--- config.mk ---
export PLATFORM = ihp-sg13g2
export DESIGN_NAME = task_sink_core
export DESIGN_NICKNAME = d
export VERILOG_FILES = /design/src/rtl/task_sink_core.sv
export SDC_FILE = /design/constraint.sdc
export NUM_CORES = 1
export LEC_CHECK = 0
export BUFFER_PORTS_ARGS = -buffer_cell sg13g2_buf_2
export CORE_UTILIZATION = 35
export CTS_CLUSTER_SIZE = 4
export DETAILED_ROUTE_END_ITERATION = 8
export HOLD_SLACK_MARGIN = 0.1
export PLACE_DENSITY = 0.54
export SLEW_MARGIN = 20
export SYNTH_ARGS = -nofsm -noshare
export SYNTH_HDL_FRONTEND = slang
export SYNTH_SLANG_ARGS = --single-unit
--- constraint.sdc ---
create_clock -name ap_clk -period 18.8 [get_ports ap_clk]
set_input_delay 0.94 -clock ap_clk [delete_from_list [all_inputs] [get_ports ap_clk]]
set_output_delay 0.94 -clock ap_clk [all_outputs]
set_load 0.005 [all_outputs]
--- src/rtl/task_sink_core.sv ---
// -----------------------------------------------------------------------------
// task_sink_core
//
// Sink stage where finished tasks retire inside a Swarm core slot. One task is
// accepted per ap_start while IDLE, optionally held for DRAIN_CYCLES cycles,
// optionally used to spawn a single child task on the task_out stream, and then
// retired with a one-cycle ap_done pulse. Per-ttype, total and spawn retirement
// counters are readable through ap_state. The undo log port and the L1 AXI
// master bundle are present for slot compatibility but stay idle.
//
// Optional feature (compile-time macro TASK_SINK_TS_ORDER_CHECK_EN):
//   keeps the last retired timestamp and a sticky order_err flag that sets when
//   a retiring ts is strictly below the previous one. order_err appears on
//   ap_state[31]; the selected counter is then truncated to ap_state[30:0].
//
// Ports:
//   ap_clk, ap_rst          clock, asynchronous active-high reset
//   ap_start                task_in valid, sampled only in IDLE
//   ap_done                 one-cycle completion pulse
//   ap_idle, ap_ready       high in IDLE
//   task_in                 {args, ttype, locale, ts}
//   spawn_en, spawn_ttype   child spawn enable and trigger ttype
//   task_out_V_*            child task stream (TDATA/TVALID/TREADY)
//   undo_log_entry*         undo log port, outputs tied 0
//   m_axi_l1_V_*            L1 AXI master bundle, outputs tied 0
//   stat_sel, stat_clr      counter select, synchronous clear of all counters
//   ap_state                selected counter (plus order_err with the macro)
//   state_dbg               current FSM state, for observation
// -----------------------------------------------------------------------------
module task_sink_core #(
    parameter int TS_WIDTH            = 32,
    parameter int LOCALE_WIDTH        = 32,
    parameter int TTYPE_WIDTH         = 4,
    parameter int ARGS_WIDTH          = 64,
    parameter int NUM_TTYPES          = 8,
    parameter int CNT_WIDTH           = 32,
    parameter int DRAIN_CYCLES        = 0,
    parameter int TS_INC              = 1,
    parameter int CHILD_TTYPE         = 1,
    parameter int UNDO_LOG_ADDR_WIDTH = 32,
    parameter int UNDO_LOG_DATA_WIDTH = 32,
    parameter int L1_ADDR_WIDTH       = 64,
    parameter int L1_DATA_WIDTH       = 64,
    localparam int TQ_WIDTH = ARGS_WIDTH + TTYPE_WIDTH + LOCALE_WIDTH + TS_WIDTH
) (
    input  logic                                          ap_clk,
    input  logic                                          ap_rst,
    input  logic                                          ap_start,
    output logic                                          ap_done,
    output logic                                          ap_idle,
    output logic                                          ap_ready,
    input  logic [TQ_WIDTH-1:0]                           task_in,
    input  logic                                          spawn_en,
    input  logic [TTYPE_WIDTH-1:0]                        spawn_ttype,
    output logic [TQ_WIDTH-1:0]                           task_out_V_TDATA,
    output logic                                          task_out_V_TVALID,
    input  logic                                          task_out_V_TREADY,
    output logic [UNDO_LOG_ADDR_WIDTH+UNDO_LOG_DATA_WIDTH-1:0] undo_log_entry,
    output logic                                          undo_log_entry_ap_vld,
    input  logic                                          undo_log_entry_ap_rdy,
    output logic [L1_ADDR_WIDTH-1:0]                      m_axi_l1_V_AWADDR,
    output logic [7:0]                                    m_axi_l1_V_AWLEN,
    output logic [2:0]                                    m_axi_l1_V_AWSIZE,
    output logic [1:0]                                    m_axi_l1_V_AWBURST,
    output logic                                          m_axi_l1_V_AWVALID,
    input  logic                                          m_axi_l1_V_AWREADY,
    output logic [L1_DATA_WIDTH-1:0]                      m_axi_l1_V_WDATA,
    output logic [L1_DATA_WIDTH/8-1:0]                    m_axi_l1_V_WSTRB,
    output logic                                          m_axi_l1_V_WLAST,
    output logic                                          m_axi_l1_V_WVALID,
    input  logic                                          m_axi_l1_V_WREADY,
    input  logic [1:0]                                    m_axi_l1_V_BRESP,
    input  logic                                          m_axi_l1_V_BVALID,
    output logic                                          m_axi_l1_V_BREADY,
    output logic [L1_ADDR_WIDTH-1:0]                      m_axi_l1_V_ARADDR,
    output logic [7:0]                                    m_axi_l1_V_ARLEN,
    output logic [2:0]                                    m_axi_l1_V_ARSIZE,
    output logic [1:0]                                    m_axi_l1_V_ARBURST,
    output logic                                          m_axi_l1_V_ARVALID,
    input  logic                                          m_axi_l1_V_ARREADY,
    input  logic [L1_DATA_WIDTH-1:0]                      m_axi_l1_V_RDATA,
    input  logic [1:0]                                    m_axi_l1_V_RRESP,
    input  logic                                          m_axi_l1_V_RLAST,
    input  logic                                          m_axi_l1_V_RVALID,
    output logic                                          m_axi_l1_V_RREADY,
    input  logic [7:0]                                    stat_sel,
    input  logic                                          stat_clr,
    output logic [31:0]                                   ap_state,
    output logic [1:0]                                    state_dbg
);

    // Field offsets inside a task word: {args, ttype, locale, ts}.
    localparam int LOC_LSB  = TS_WIDTH;
    localparam int TT_LSB   = TS_WIDTH + LOCALE_WIDTH;
    localparam int ARGS_LSB = TS_WIDTH + LOCALE_WIDTH + TTYPE_WIDTH;

    localparam int DRAIN_W = (DRAIN_CYCLES > 2) ? $clog2(DRAIN_CYCLES) : 1;
    localparam logic [DRAIN_W-1:0] DRAIN_LOAD =
        DRAIN_W'((DRAIN_CYCLES > 0) ? DRAIN_CYCLES - 1 : 0);

    typedef enum logic [1:0] {
        S_IDLE  = 2'd0,
        S_DRAIN = 2'd1,
        S_EMIT  = 2'd2,
        S_DONE  = 2'd3
    } state_t;

    // ------------------------------------------------------------------------
    // Reset: asserts asynchronously, released two clocks after ap_rst falls so
    // every flop leaves reset on the same edge.
    // ------------------------------------------------------------------------
    logic [1:0] rst_sync_q;
    logic       rst_i;

    always_ff @(posedge ap_clk or posedge ap_rst) begin
        if (ap_rst) rst_sync_q <= 2'b11;
        else        rst_sync_q <= {rst_sync_q[0], 1'b0};
    end

    assign rst_i = rst_sync_q[1];

    // ------------------------------------------------------------------------
    // Held task and control state
    // ------------------------------------------------------------------------
    state_t                  state_q, state_d;
    logic [TQ_WIDTH-1:0]     task_q;
    logic                    spawn_q;
    logic [DRAIN_W-1:0]      drain_q;

    logic [TS_WIDTH-1:0]     held_ts;
    logic [LOCALE_WIDTH-1:0] held_locale;
    logic [TTYPE_WIDTH-1:0]  held_ttype;
    logic [ARGS_WIDTH-1:0]   held_args;
    logic                    spawn_now;
    logic                    retire;

    assign held_ts     = task_q[TS_WIDTH-1:0];
    assign held_locale = task_q[LOC_LSB +: LOCALE_WIDTH];
    assign held_ttype  = task_q[TT_LSB +: TTYPE_WIDTH];
    assign held_args   = task_q[ARGS_LSB +: ARGS_WIDTH];

    // Spawn decision is taken from the incoming task while leaving IDLE and
    // then frozen, so later changes of spawn_en/spawn_ttype do not matter.
    assign spawn_now = spawn_en && (task_in[TT_LSB +: TTYPE_WIDTH] == spawn_ttype);
    assign retire    = (state_q == S_DONE);

    always_ff @(posedge ap_clk or posedge rst_i) begin
        if (rst_i) state_q <= S_IDLE;
        else       state_q <= state_d;
    end

    always_comb begin
        state_d = state_q;
        case (state_q)
            S_IDLE: begin
                if (ap_start) begin
                    if (DRAIN_CYCLES > 0) state_d = S_DRAIN;
                    else if (spawn_now)   state_d = S_EMIT;
                    else                  state_d = S_DONE;
                end
            end
            S_DRAIN: begin
                if (drain_q == '0) state_d = spawn_q ? S_EMIT : S_DONE;
            end
            S_EMIT: begin
                if (task_out_V_TREADY) state_d = S_DONE;
            end
            S_DONE: begin
                state_d = S_IDLE;
            end
            default: state_d = S_IDLE;
        endcase
    end

    always_ff @(posedge ap_clk or posedge rst_i) begin
        if (rst_i) begin
            task_q  <= '0;
            spawn_q <= 1'b0;
            drain_q <= '0;
        end else begin
            if (state_q == S_IDLE && ap_start) begin
                task_q  <= task_in;
                spawn_q <= spawn_now;
            end
            // Reloaded every IDLE cycle so it holds DRAIN_CYCLES-1 on DRAIN entry.
            if (state_q == S_IDLE)
                drain_q <= DRAIN_LOAD;
            else if (state_q == S_DRAIN && drain_q != '0)
                drain_q <= drain_q - DRAIN_W'(1);
        end
    end

    // ------------------------------------------------------------------------
    // Child stream. valid/ready: TVALID is raised in EMIT with TDATA stable
    // and is never withdrawn until a cycle with TVALID && TREADY, which is the
    // only transfer point; TREADY may change freely and has no timeout.
    // ------------------------------------------------------------------------
    logic [TQ_WIDTH-1:0] child;

    assign child = {held_args,
                    TTYPE_WIDTH'(CHILD_TTYPE),
                    held_locale,
                    held_ts + TS_WIDTH'(TS_INC)};

    assign task_out_V_TVALID = (state_q == S_EMIT);
    assign task_out_V_TDATA  = (state_q == S_EMIT) ? child : '0;

    assign ap_done   = (state_q == S_DONE);
    assign ap_idle   = (state_q == S_IDLE);
    assign ap_ready  = (state_q == S_IDLE);
    assign state_dbg = state_q;

    // ------------------------------------------------------------------------
    // Retirement counters: clear is applied before the increment, and all
    // counters saturate at their maximum.
    // ------------------------------------------------------------------------
    function automatic logic [CNT_WIDTH-1:0] cnt_next(
        input logic [CNT_WIDTH-1:0] cur,
        input logic                 clr,
        input logic                 inc
    );
        logic [CNT_WIDTH-1:0] base;
        base = clr ? '0 : cur;
        if (inc && base != '1) base = base + CNT_WIDTH'(1);
        return base;
    endfunction

    logic [CNT_WIDTH-1:0] cnt_q [NUM_TTYPES];
    logic [CNT_WIDTH-1:0] total_q;
    logic [CNT_WIDTH-1:0] spawn_cnt_q;

    always_ff @(posedge ap_clk or posedge rst_i) begin
        if (rst_i) begin
            for (int i = 0; i < NUM_TTYPES; i++) cnt_q[i] <= '0;
            total_q     <= '0;
            spawn_cnt_q <= '0;
        end else begin
            // ttypes at or above NUM_TTYPES match no index and only bump total.
            for (int i = 0; i < NUM_TTYPES; i++)
                cnt_q[i] <= cnt_next(cnt_q[i], stat_clr, retire && (int'(held_ttype) == i));
            total_q     <= cnt_next(total_q, stat_clr, retire);
            spawn_cnt_q <= cnt_next(spawn_cnt_q, stat_clr, retire && spawn_q);
        end
    end

    logic [CNT_WIDTH-1:0] sel_val;

    always_comb begin
        sel_val = '0;
        for (int i = 0; i < NUM_TTYPES; i++)
            if (int'(stat_sel) == i) sel_val = cnt_q[i];
        if (int'(stat_sel) == NUM_TTYPES)     sel_val = total_q;
        if (int'(stat_sel) == NUM_TTYPES + 1) sel_val = spawn_cnt_q;
    end

`ifdef TASK_SINK_TS_ORDER_CHECK_EN
    logic [TS_WIDTH-1:0] last_ts_q;
    logic                order_err_q;

    always_ff @(posedge ap_clk or posedge rst_i) begin
        if (rst_i) begin
            last_ts_q   <= '0;
            order_err_q <= 1'b0;
        end else begin
            if (retire) last_ts_q <= held_ts;
            // Same ordering as the counters: clear, then a violation may set it.
            order_err_q <= (stat_clr ? 1'b0 : order_err_q) ||
                           (retire && (held_ts < last_ts_q));
        end
    end

    assign ap_state = {order_err_q, 31'(sel_val)};
`else
    assign ap_state = 32'(sel_val);
`endif

    // ------------------------------------------------------------------------
    // Idle side ports
    // ------------------------------------------------------------------------
    assign undo_log_entry        = '0;
    assign undo_log_entry_ap_vld = 1'b0;

    assign m_axi_l1_V_AWADDR  = '0;
    assign m_axi_l1_V_AWLEN   = '0;
    assign m_axi_l1_V_AWSIZE  = '0;
    assign m_axi_l1_V_AWBURST = '0;
    assign m_axi_l1_V_AWVALID = 1'b0;
    assign m_axi_l1_V_WDATA   = '0;
    assign m_axi_l1_V_WSTRB   = '0;
    assign m_axi_l1_V_WLAST   = 1'b0;
    assign m_axi_l1_V_WVALID  = 1'b0;
    assign m_axi_l1_V_BREADY  = 1'b0;
    assign m_axi_l1_V_ARADDR  = '0;
    assign m_axi_l1_V_ARLEN   = '0;
    assign m_axi_l1_V_ARSIZE  = '0;
    assign m_axi_l1_V_ARBURST = '0;
    assign m_axi_l1_V_ARVALID = 1'b0;
    assign m_axi_l1_V_RREADY  = 1'b0;

    logic unused_inputs;
    assign unused_inputs = &{1'b0, undo_log_entry_ap_rdy,
                             m_axi_l1_V_AWREADY, m_axi_l1_V_WREADY,
                             m_axi_l1_V_BRESP, m_axi_l1_V_BVALID,
                             m_axi_l1_V_ARREADY, m_axi_l1_V_RDATA,
                             m_axi_l1_V_RRESP, m_axi_l1_V_RLAST,
                             m_axi_l1_V_RVALID};

endmodule

# == Word level (Yosys, flattened, before mapping) ==
# Cells that the tools add are included.
# totals
regBits,458
in_bits,225
out_inout_bits,467
# classes
addsub,12
eq_ne,33
muxes,39
reduce_logical,27
# op_table
operator,count
$mux W32,30
$add A32 B1 Y32 const B,11
$ne A32 B32 Y1 const B,10
$mux W132,1
$eq A8 B4 Y1 const B,4
$logic_and A1 B1 Y1,22
$eq A4 B4 Y1 const B,4
$eq A8 B3 Y1 const B,2
$eq A8 B5 Y1 const B,2
$eq A4 B3 Y1 const B,2
$eq A8 B2 Y1 const B,1
$logic_not A8 Y1,1
$pmux W2 S4,1
$mux W2,3
$eq A2 B2 Y1 const B,2
$eq A4 B2 Y1 const B,1
$eq A4 B4 Y1,1
$logic_not A4 Y1,1
$mux W1,4
$ne A2 B2 Y1 const B,2
$reduce_and A3 Y1,1
$eq A2 B1 Y1 const B,1
$logic_not A2 Y1,1
$ne A2 B1 Y1 const B,1
2 further kinds,2

# == Longest topological paths before layout ==
# Gate-level depths: netlist of run 1.
# depth
depth_word,11
ltp_mapped,11
ltp_nobuf,6

# == Least setup slack after synthesis of run 1 ==
# OpenSTA, ideal clock, no wires.
# synth_timing
kind,in2out
start,in stat_sel[0]
end,out ap_state[12]
arrival_time_ns,1.945
path_slack_ns,15.915
cell_stages,5
path_buffers,2
cell_sequence,buf_1 > buf_1 > mux4_1 > a22oi_1 > nand4_1
# synth_via
elab_chain_len,11
# synth_rtl
item,line_no,source
start: declaration,86,"input logic [7:0] stat_sel,"
$logic_not A8 Y1,251,if (int'(stat_sel) == i) sel_val = cnt_q[i];
$mux W32 (8 in a row),251,
$mux W32,252,if (int'(stat_sel) == NUM_TTYPES) sel_val = total_q;
$mux W32 *,253,if (int'(stat_sel) == NUM_TTYPES + 1) sel_val = spawn_cnt_q;
end: declaration,88,"output logic [31:0] ap_state,"
# Every way passes the cells marked *; elsewhere a longest branch is shown, timed or not.

# == Final worst setup path of run 1 ==
# layout_timing
start,in stat_sel[0]
end,out ap_state[7]
# The elaborated chain is that of the path after synthesis.

==> results of run 1 <==
-- metal layers --
layer	share of wire [%]	vias up
Metal5	0.14	-
Metal4	2.6	6
Metal1	-	11314
Metal3	45	446
Metal2	52	10401
-- kinds of logic after synthesis --
family | share of synthesized area, %
flops | 43.4
xor+xnor | 7.89
mux | 8.01
compound gates | 3.54
other cells | 0.0281
simple gates | 24.4
buf+inv | 12.7
-- worst max-delay path, stage by stage --
cell     delay, ns
buf_2         0.10
buf_1         0.18
buf_1         0.19
buf_1         0.23
buf_1         0.32
buf_1         0.39
mux4_1        0.37
a22oi_1       0.15
nand4_1       0.26
buf_2         0.15
-- registers in the layout (all words and copies together), names as in the netlist --
name,flops
drain_q,1
spawn_cnt_q,32
cnt_q,256
task_q,132
rst_sync_q,2
total_q,32
state_dbg,2
spawn_q,1
-- through the flow --
stage | power (mW) | setup WS [ns] | hold WS [ns] | instance area, µm²
floorplan | 1.93 | 10.79 | 0.184 | 53900
global placement | 2.08 | 14.56 | 0.185 | 52300
detailed placement | 2.08 | 14.55 | 0.185 | 52300
CTS | 3.91 | 14.53 | 0.191 | 60400
global route | 4.02 | 14.39 | 0.195 | 60400
finish | 3.90 | 14.56 | 0.191 | 60400
-- cell type report --
type,count,area (µm²),share of cell area [%]
clock inverter,1,7.26,0.0120
clock buffer,177,8030,13.3
tie,301,2180,3.62
inverter,77,421,0.697
timing repair buffer,560,4640,7.68
multi-input combinational,2012,22700,37.5
sequential,458,22400,37.2
-- worst max-delay path by stage --
stage | start | end | slack (ns) | cells past startpoint
6_report | stat_sel[0] | ap_state[7] | 14.56 | 10
5_1_grt | stat_sel[0] | ap_state[6] | 14.39 | 10
3_3_place_gp | stat_sel[0] | ap_state[6] | 14.56 | 10
4_1_cts | stat_sel[0] | ap_state[6] | 14.53 | 10
2_1_floorplan | rst_sync_q[1] | cnt_q[0] | 10.79 | 0
3_5_place_dp | stat_sel[0] | ap_state[6] | 14.55 | 10
-- cell usage in the layout, fill, tap and decap left out, drive strengths merged --
master  count
buf       737
dfrbpq    458
nor2      332
tielo     300
nand2     190
xnor2     163
mux2      161
nand4     155
and2      151
nand3     146
xor2      118
nor3      107
nor2b      82
a22oi      81
inv        78
nor4       59
o21ai      47
a21oi      37
mux4       32
nand2b     29
and4       27
nand3b     25
and3       22
or3        18
a221oi     10
or2         9
or4         8
a21o        3
tiehi       1
-- power groups by stage --
stage,registers [mW],clock network (mW),logic [mW]
3_3_place_gp,1.62,0,0.460
3_5_place_dp,1.62,0,0.461
4_1_cts,1.61,1.84,0.465
5_1_grt,1.62,1.89,0.508
6_report,1.61,1.84,0.463
2_1_floorplan,1.61,0,0.315
==> out/results.tsv, run 1 <==
metric	value	unit
outcome	finished, violations left	
violations	max-fanout violations	
viasPerCell	6.18	
cts_root_buffer	buf_16	
metal3_usage	15.0	%
ctsHoldBuffers	0	
ys_seq_area_share	43.4	%
io_buffers	316	
switchingPower	0.757	mW
instances_no_fill	3586	
drive_gt1_share	15.3	%
dp.cells	3408	
yosysMostFrequentCell	buf_1	
arrival	3.30	ns
final_nets	3799	
maxCapViolations	0	
worst_slew_pin_slew	0.732	ns
start_util	35.3	%
power_density	64.7	nW/µm²
die_w	419	µm
die_h	419	µm
grt_use_metal2	22.1	%
cts_tree	done	
metal4_length	3.33	mm
firstDrtPassIters	5	
cts_resized	0	
r2r_cells	11	
area_delta_synth_final	16.8	%
synth_area_leaders	dfrbpq_1 (43%), buf_1 (8.0%), mux2_1 (5.7%)	
cts_sinks	458	
h-tree-depth	5	
gp_congestion	0.568	
netlist_top_cells_count	buf_1 (573), dfrbpq_1 (458), nor2_1 (325), nand2_1 (185), xnor2_1 (163)	
ant_nets	0	
holdPathStages	0	
drc_errors	0	
fmax	0.236	GHz
synthDistinctLibCells	41	
syn_avg_cell_area	15.7	µm²
hp-class	register to register	
rsz0062_at_grt	no	
dr_wl_metal3	57.6	mm
worstReg2RegEnd	task_q[93]	
required	17.86	ns
fin_util	41.2	%
metal2Wirelength	66.9	mm
seqPwrFrac	41.1	%
grt_util_metal4	0.140	%
syn_inst	3297	
wl_per_cell	35.7	µm
hold_viol	0	
well_tap_count	0	
clk_path_buf_depth	4	
cts.clk_slew.worst_paths	0.02	ns
grt_max_degree	17	
fanout_violations	1	
r2r-start	state_dbg[1]	
busiest_layer	Metal2	
grt_first_pass_wirelength	184	mm
hp-start	rst_sync_q[0]	
synth-warning-count	1	
antenna_found_initial	0	
internal_power	3.14	mW
rows	101	
synthesis.area	51700	µm²
r2r_slack	16.31	ns
synth.top_cell.area_share	43.4	%
skew	0.0156	ns
endpoint_kind	output port	
p_clk_share	47.0	%
clk_latency	0.40	ns
tns	0	ns
synth-seq-cells	458	
drt-total-wl	128	mm
vdd_drop_max	1.66	mV
dieArea	176000	µm²
coreArea	147000	µm²
numCtsBuffers	164	
power_frac_comb	11.8	%
yosys.area.top_type	dfrbpq_1	
synth_flop_cell	dfrbpq_1	
pin_count	692	
overflow	0	
diodes	0	
leakage	5790	nW
drtIter0Drc	1399	
slew_headroom	70.8	%
cts_setup_buffers	0	
drv_slew	0	
grt_use_total	9.16	%
p_sw_share	19.4	%
fillers	8876	
min_to	rst_sync_q[1]	
worst-path-max-fanout	8	
fin_crit_sh	22.5	%
hpwl	103	mm
final-setup-viol-count	0	
critPathLaunchType	input port	
fin_crit	4.24	ns
path_class	input port to output port	
grt_pass1_vias	23126	
num_vias	22167	
(Power assumes the default switching activity.)
==> run 2, diff against run 1 <==
Settings changed: PLACE_DENSITY 0.54 to 0.57.
Clock period 18.8 ns to 3.8 ns, I/O delays scaled along.
==> run 2 against run 1 <==
Global-route usage rose by 0.11 points. Critical path type is now register to output port. Non-clock buffer count rose by 145. Power rose to 5.0 times the previous value. Largest power group unchanged. The run still ends with max-fanout violations unresolved. Die area did not move. Clock-buffer cell count rose by 2. Clock power rose to 4.9 times the previous value. Clock skew fell by 0.0064 ns. Sequential power rose to 5.0 times the previous value. Sequential share of layout area fell by 1.4 points.
==> out/results.tsv, run 2 (synthesis gave the netlist of run 1 again) <==
metric	value	unit
final_nets	3944	
cts_root_buffer	buf_16	
fin_area	62700	µm²
fanout_violations	1	
final_common_cell	dfrbpq_1	
fmax	0.401	GHz
diodes	0	
overflow	0	
holdPathStages	5	
num_vias	22843	
clk_path_buf_depth	4	
max_flop_register	cnt_q	
numCtsBuffers	164	
drt-total-wl	130	mm
ant_nets	0	
min_to	state_dbg[0]	
critPathLaunchType	register	
largest_reg_flops	256	
final-setup-viol-count	0	
antenna_found_initial	0	
hp-class	input port to register	
rsz0062_at_grt	no	
most-common-layout-cells	dfrbpq_1 (457), nor2_1 (325), buf_2 (320), tielo (300), buf_1 (249)	
hpwl	104	mm
start_util	35.3	%
drive_gt1_share	14.8	%
cts_tree	done	
r2r-start	cnt_q[192]	
cts_setup_buffers	0	
metal2Wirelength	66.1	mm
leakage	5700	nW
hold_viol	0	
worst_slew_pin_slew	0.679	ns
reg.largest.list	cnt_q x256, task_q x132	
viasPerCell	6.12	
rows	101	
cts.clk_slew.worst_paths	0.02	ns
slew_headroom	72.9	%
wl_per_cell	34.8	µm
worst-path-max-fanout	8	
endpoint_kind	output port	
place_area	52400	µm²
metal4_length	3.74	mm
coreArea	147000	µm²
path_class	register to output port	
die_h	419	µm
io_buffers	316	
well_tap_count	0	
drv_slew	0	
skew	0.00916	ns
fin_crit_sh	65.6	%
drc_errors	0	
violations	max-fanout violations	
maxCapViolations	0	
power_density	310	nW/µm²
r2r_slack	1.52	ns
clk_latency	0.40	ns
die_w	419	µm
fin_util	42.8	%
area_delta_synth_final	21.3	%
outcome	finished, violations left	
arrival	2.30	ns
dr_wl_metal3	59.7	mm
grt_pass1_vias	23521	
grt_max_degree	17	
drtIter0Drc	1286	
pin_count	692	
grt_first_pass_wirelength	187	mm
cts_sinks	458	
required	3.61	ns
worstReg2RegEnd	cnt_q[218]	
fin_crit	2.49	ns
vdd_drop_max	11.8	mV
firstDrtPassIters	4	
grt_use_total	9.28	%
cts_resized	0	
h-tree-depth	5	
dieArea	176000	µm²
r2r_cells	6	
hp-start	spawn_ttype[2]	
gp_congestion	0.567	
run 2: power by group:
part	internal, mW	switching [mW]
Combinational	1.31	1.12
Sequential	7.55	0.416
Clock	6.75	2.29
run 2: area by class of cell:
type	count	area (µm²)
clock buffers	179	8040
fillers	8670	83900
repair buffers	705	6950
multi-input cells	2012	22700
flip-flops and latches	458	22400
tie cells	301	2180
inverters	77	421
clock inverters	1	7.26
run 2: through the flow:
stage / total power [mW] / std cells / setup slack (ns) / hold WS (ns) / TNS, ns
final: 19.5 / 3733 / 1.31 / 0.156 / 0
after CTS: 19.4 / 3733 / 1.28 / 0.114 / 0
after floorplan: 9.43 / 3596 / -0.433 / 0.184 / -197.35
after detailed placement: 10.3 / 3415 / 1.44 / 0.184 / 0
after global placement: 10.3 / 3415 / 1.44 / 0.184 / 0
after global routing: 20.0 / 3733 / 1.08 / 0.152 / 0
run 2: critical path, stage by stage, from the launching register on:
cell	delay, ns
dfrbpq_1	0.21
buf_1	0.17
buf_1	0.15
nand2b_1	0.21
inv_1	0.22
buf_1	0.21
buf_1	0.20
buf_1	0.17
buf_1	0.17
and2_1	0.13
buf_2	0.08
run 2: per-layer routing:
layer / up-vias / part of all wire (%) / track usage (%)
Metal1: 11607 / - / -
Metal2: 10731 / 51 / 21.8
Metal3: 501 / 46 / 15.6
Metal4: 4 / 2.9 / 0.196
Metal5: - / 0.13 / 0.0423
run 2: how the worst max path moves through the flow:
| stage | startpoint | to | slack, ns |
|---|---|---|---|
| floorplan | rst_sync_q[1] | cnt_q[0] | -0.43 |
| global placement | stat_sel[0] | ap_state[7] | 1.44 |
| detailed placement | stat_sel[0] | ap_state[7] | 1.44 |
| CTS | state_dbg[0] | task_out_V_TDATA[71] | 1.28 |
| global route | state_dbg[0] | task_out_V_TDATA[71] | 1.08 |
| finish | state_dbg[0] | task_out_V_TDATA[71] | 1.31 |
run 2: repair_timing:
item	4_1_cts	5_1_grt
setup endpoints to repair	0	0
hold buffers	138	0
hold endpoints to repair	140	0
==> run 3, diff against run 2 <==
Clock period 3.8 ns to 2.1 ns, I/O delays scaled along.
==> run 3 against run 2 <==
The flow still finishes with violations (max-fanout violations). Hold slack better by 0.038 ns. Die area unchanged. Non-clock buffer count up 92. Final cell count up 2.5%. Critical path depth down 1. Flip-flop and latch count unchanged. Clock skew up 0.011 ns.
==> out/results.tsv, run 3 (synthesis gave the netlist of run 1 again) <==
metric	value	unit
fanout_violations	1	
grt_pass1_vias	23913	
path_class	register to output port	
max_flop_register	cnt_q	
drive_gt1_share	15.9	%
instances_no_fill	3825	
firstDrtPassIters	4	
power_density	555	nW/µm²
vdd_drop_max	9.61	mV
pin_count	692	
cts_sinks	458	
drv_slew	0	
grt_use_total	9.46	%
overflow	0	
violations	max-fanout violations	
place_ws	0.212	ns
worst-path-max-fanout	5	
reg.largest.list	cnt_q x256, task_q x132	
hold_viol	0	
gp_congestion	0.566	
clk_path_buf_depth	4	
worstReg2RegEnd	cnt_q[211]	
finalPower	35.3	mW
clk_latency	0.41	ns
h-tree-depth	5	
drtIter0Drc	1234	
setup_ws	0.162	ns
fmax	0.516	GHz
final_nets	4036	
endpoint_kind	output port	
io_buffers	316	
fin_util	43.4	%
antenna_found_initial	0	
cts_root_buffer	buf_16	
leakage	5660	nW
cts_tree	done	
most-common-layout-cells	dfrbpq_1 (453), buf_2 (356), nor2_1 (325), tielo (300), buf_1 (291)	
skew	0.0201	ns
slew_headroom	78.3	%
required	2.00	ns
viasPerCell	6.08	
holdWs	0.194	ns
fin_crit_sh	92.3	%
cts.clk_slew.worst_paths	0.02	ns
hp-start	rst_sync_q[0]	
grt_use_metal2	22.2	%
grt_first_pass_wirelength	190	mm
area_delta_synth_final	23.1	%
r2r-start	cnt_q[193]	
dieArea	176000	µm²
fin_area	63600	µm²
grt_util_metal4	0.132	%
final_common_cell	dfrbpq_1	
busiest_layer	Metal2	
start_util	35.3	%
final-setup-viol-count	0	
outcome	finished, violations left	
drt-total-wl	132	mm
dp.cells	3492	
coreArea	147000	µm²
numCtsBuffers	164	
grt_max_degree	17	
well_tap_count	0	
critPathLaunchType	register	
arrival	1.83	ns
r2r_cells	8	
maxCapViolations	0	
diodes	0	
fin_crit	1.94	ns
hp-class	register to register	
hpwl	105	mm
holdPathStages	0	
largest_reg_flops	256	
metal3_usage	16.0	%
r2r_slack	0.22	ns
die_h	419	µm
tns	0	ns
worst_slew_pin_slew	0.544	ns
place_area	53200	µm²
ant_nets	0	
rows	101	
die_w	419	µm
num_vias	23241	
drc_errors	0	
rsz0062_at_grt	yes	
min_to	rst_sync_q[1]	
wl_per_cell	34.5	µm
[run 3: worst max path at each step]
| stage | from | endpoint | slack [ns] | cells past startpoint |
|---|---|---|---|---|
| 3_3_place_gp | stat_clr | spawn_cnt_q[30] | 0.20 | 10 |
| 6_report | task_q[1] | task_out_V_TDATA[30] | 0.16 | 9 |
| 5_1_grt | task_q[10] | task_out_V_TDATA[30] | -0.11 | 10 |
| 3_5_place_dp | stat_clr | spawn_cnt_q[30] | 0.21 | 10 |
| 4_1_cts | task_q[0] | task_out_V_TDATA[31] | 0.02 | 8 |
| 2_1_floorplan | rst_sync_q[1] | cnt_q[0] | -2.13 | 0 |
[run 3: report_power, final]
| part | total (mW) | switching, mW | internal, mW |
|---|---|---|---|
| Sequential | 14.4 | 0.696 | 13.7 |
| Clock | 16.4 | 4.16 | 12.2 |
| Combinational | 4.55 | 2.11 | 2.43 |
| Total | 35.3 | 6.97 | 28.3 |
[run 3: area by class of cell]
type                       instances  area, µm²
clock buffer                     179       8040
inverter                          77        421
multi-input combinational       2012      22700
clock inverter                     1       7.26
timing repair buffer             797       7860
sequential                       458      22400
tie                              301       2180
fill                            8589      83000
[run 3: per-layer routing]
| metal | routed length, µm | share of wire [%] |
|---|---|---|
| Metal2 | 67100 | 51 |
| Metal3 | 61600 | 47 |
| Metal4 | 3340 | 2.5 |
| Metal5 | 22 | 0.017 |
[run 3: timing repair]
item | CTS | global route
gates cloned | 0 | 0
hold buffers | 138 | 0
pin swaps | 5 | 7
setup endpoints to repair | 20 | 30
hold endpoints to repair | 142 | 0
setup buffers | 8 | 7
gates resized for setup | 1 | 9
[run 3: critical path: stages (launching register included)]
cell and delay (ns):
dfrbpq_1 0.23, and4_1 0.22, and3_2 0.19, and4_2 0.22, nand4_1 0.13, buf_1 0.11
buf_1 0.08, xor2_1 0.09, nor2_1 0.06, buf_2 0.10
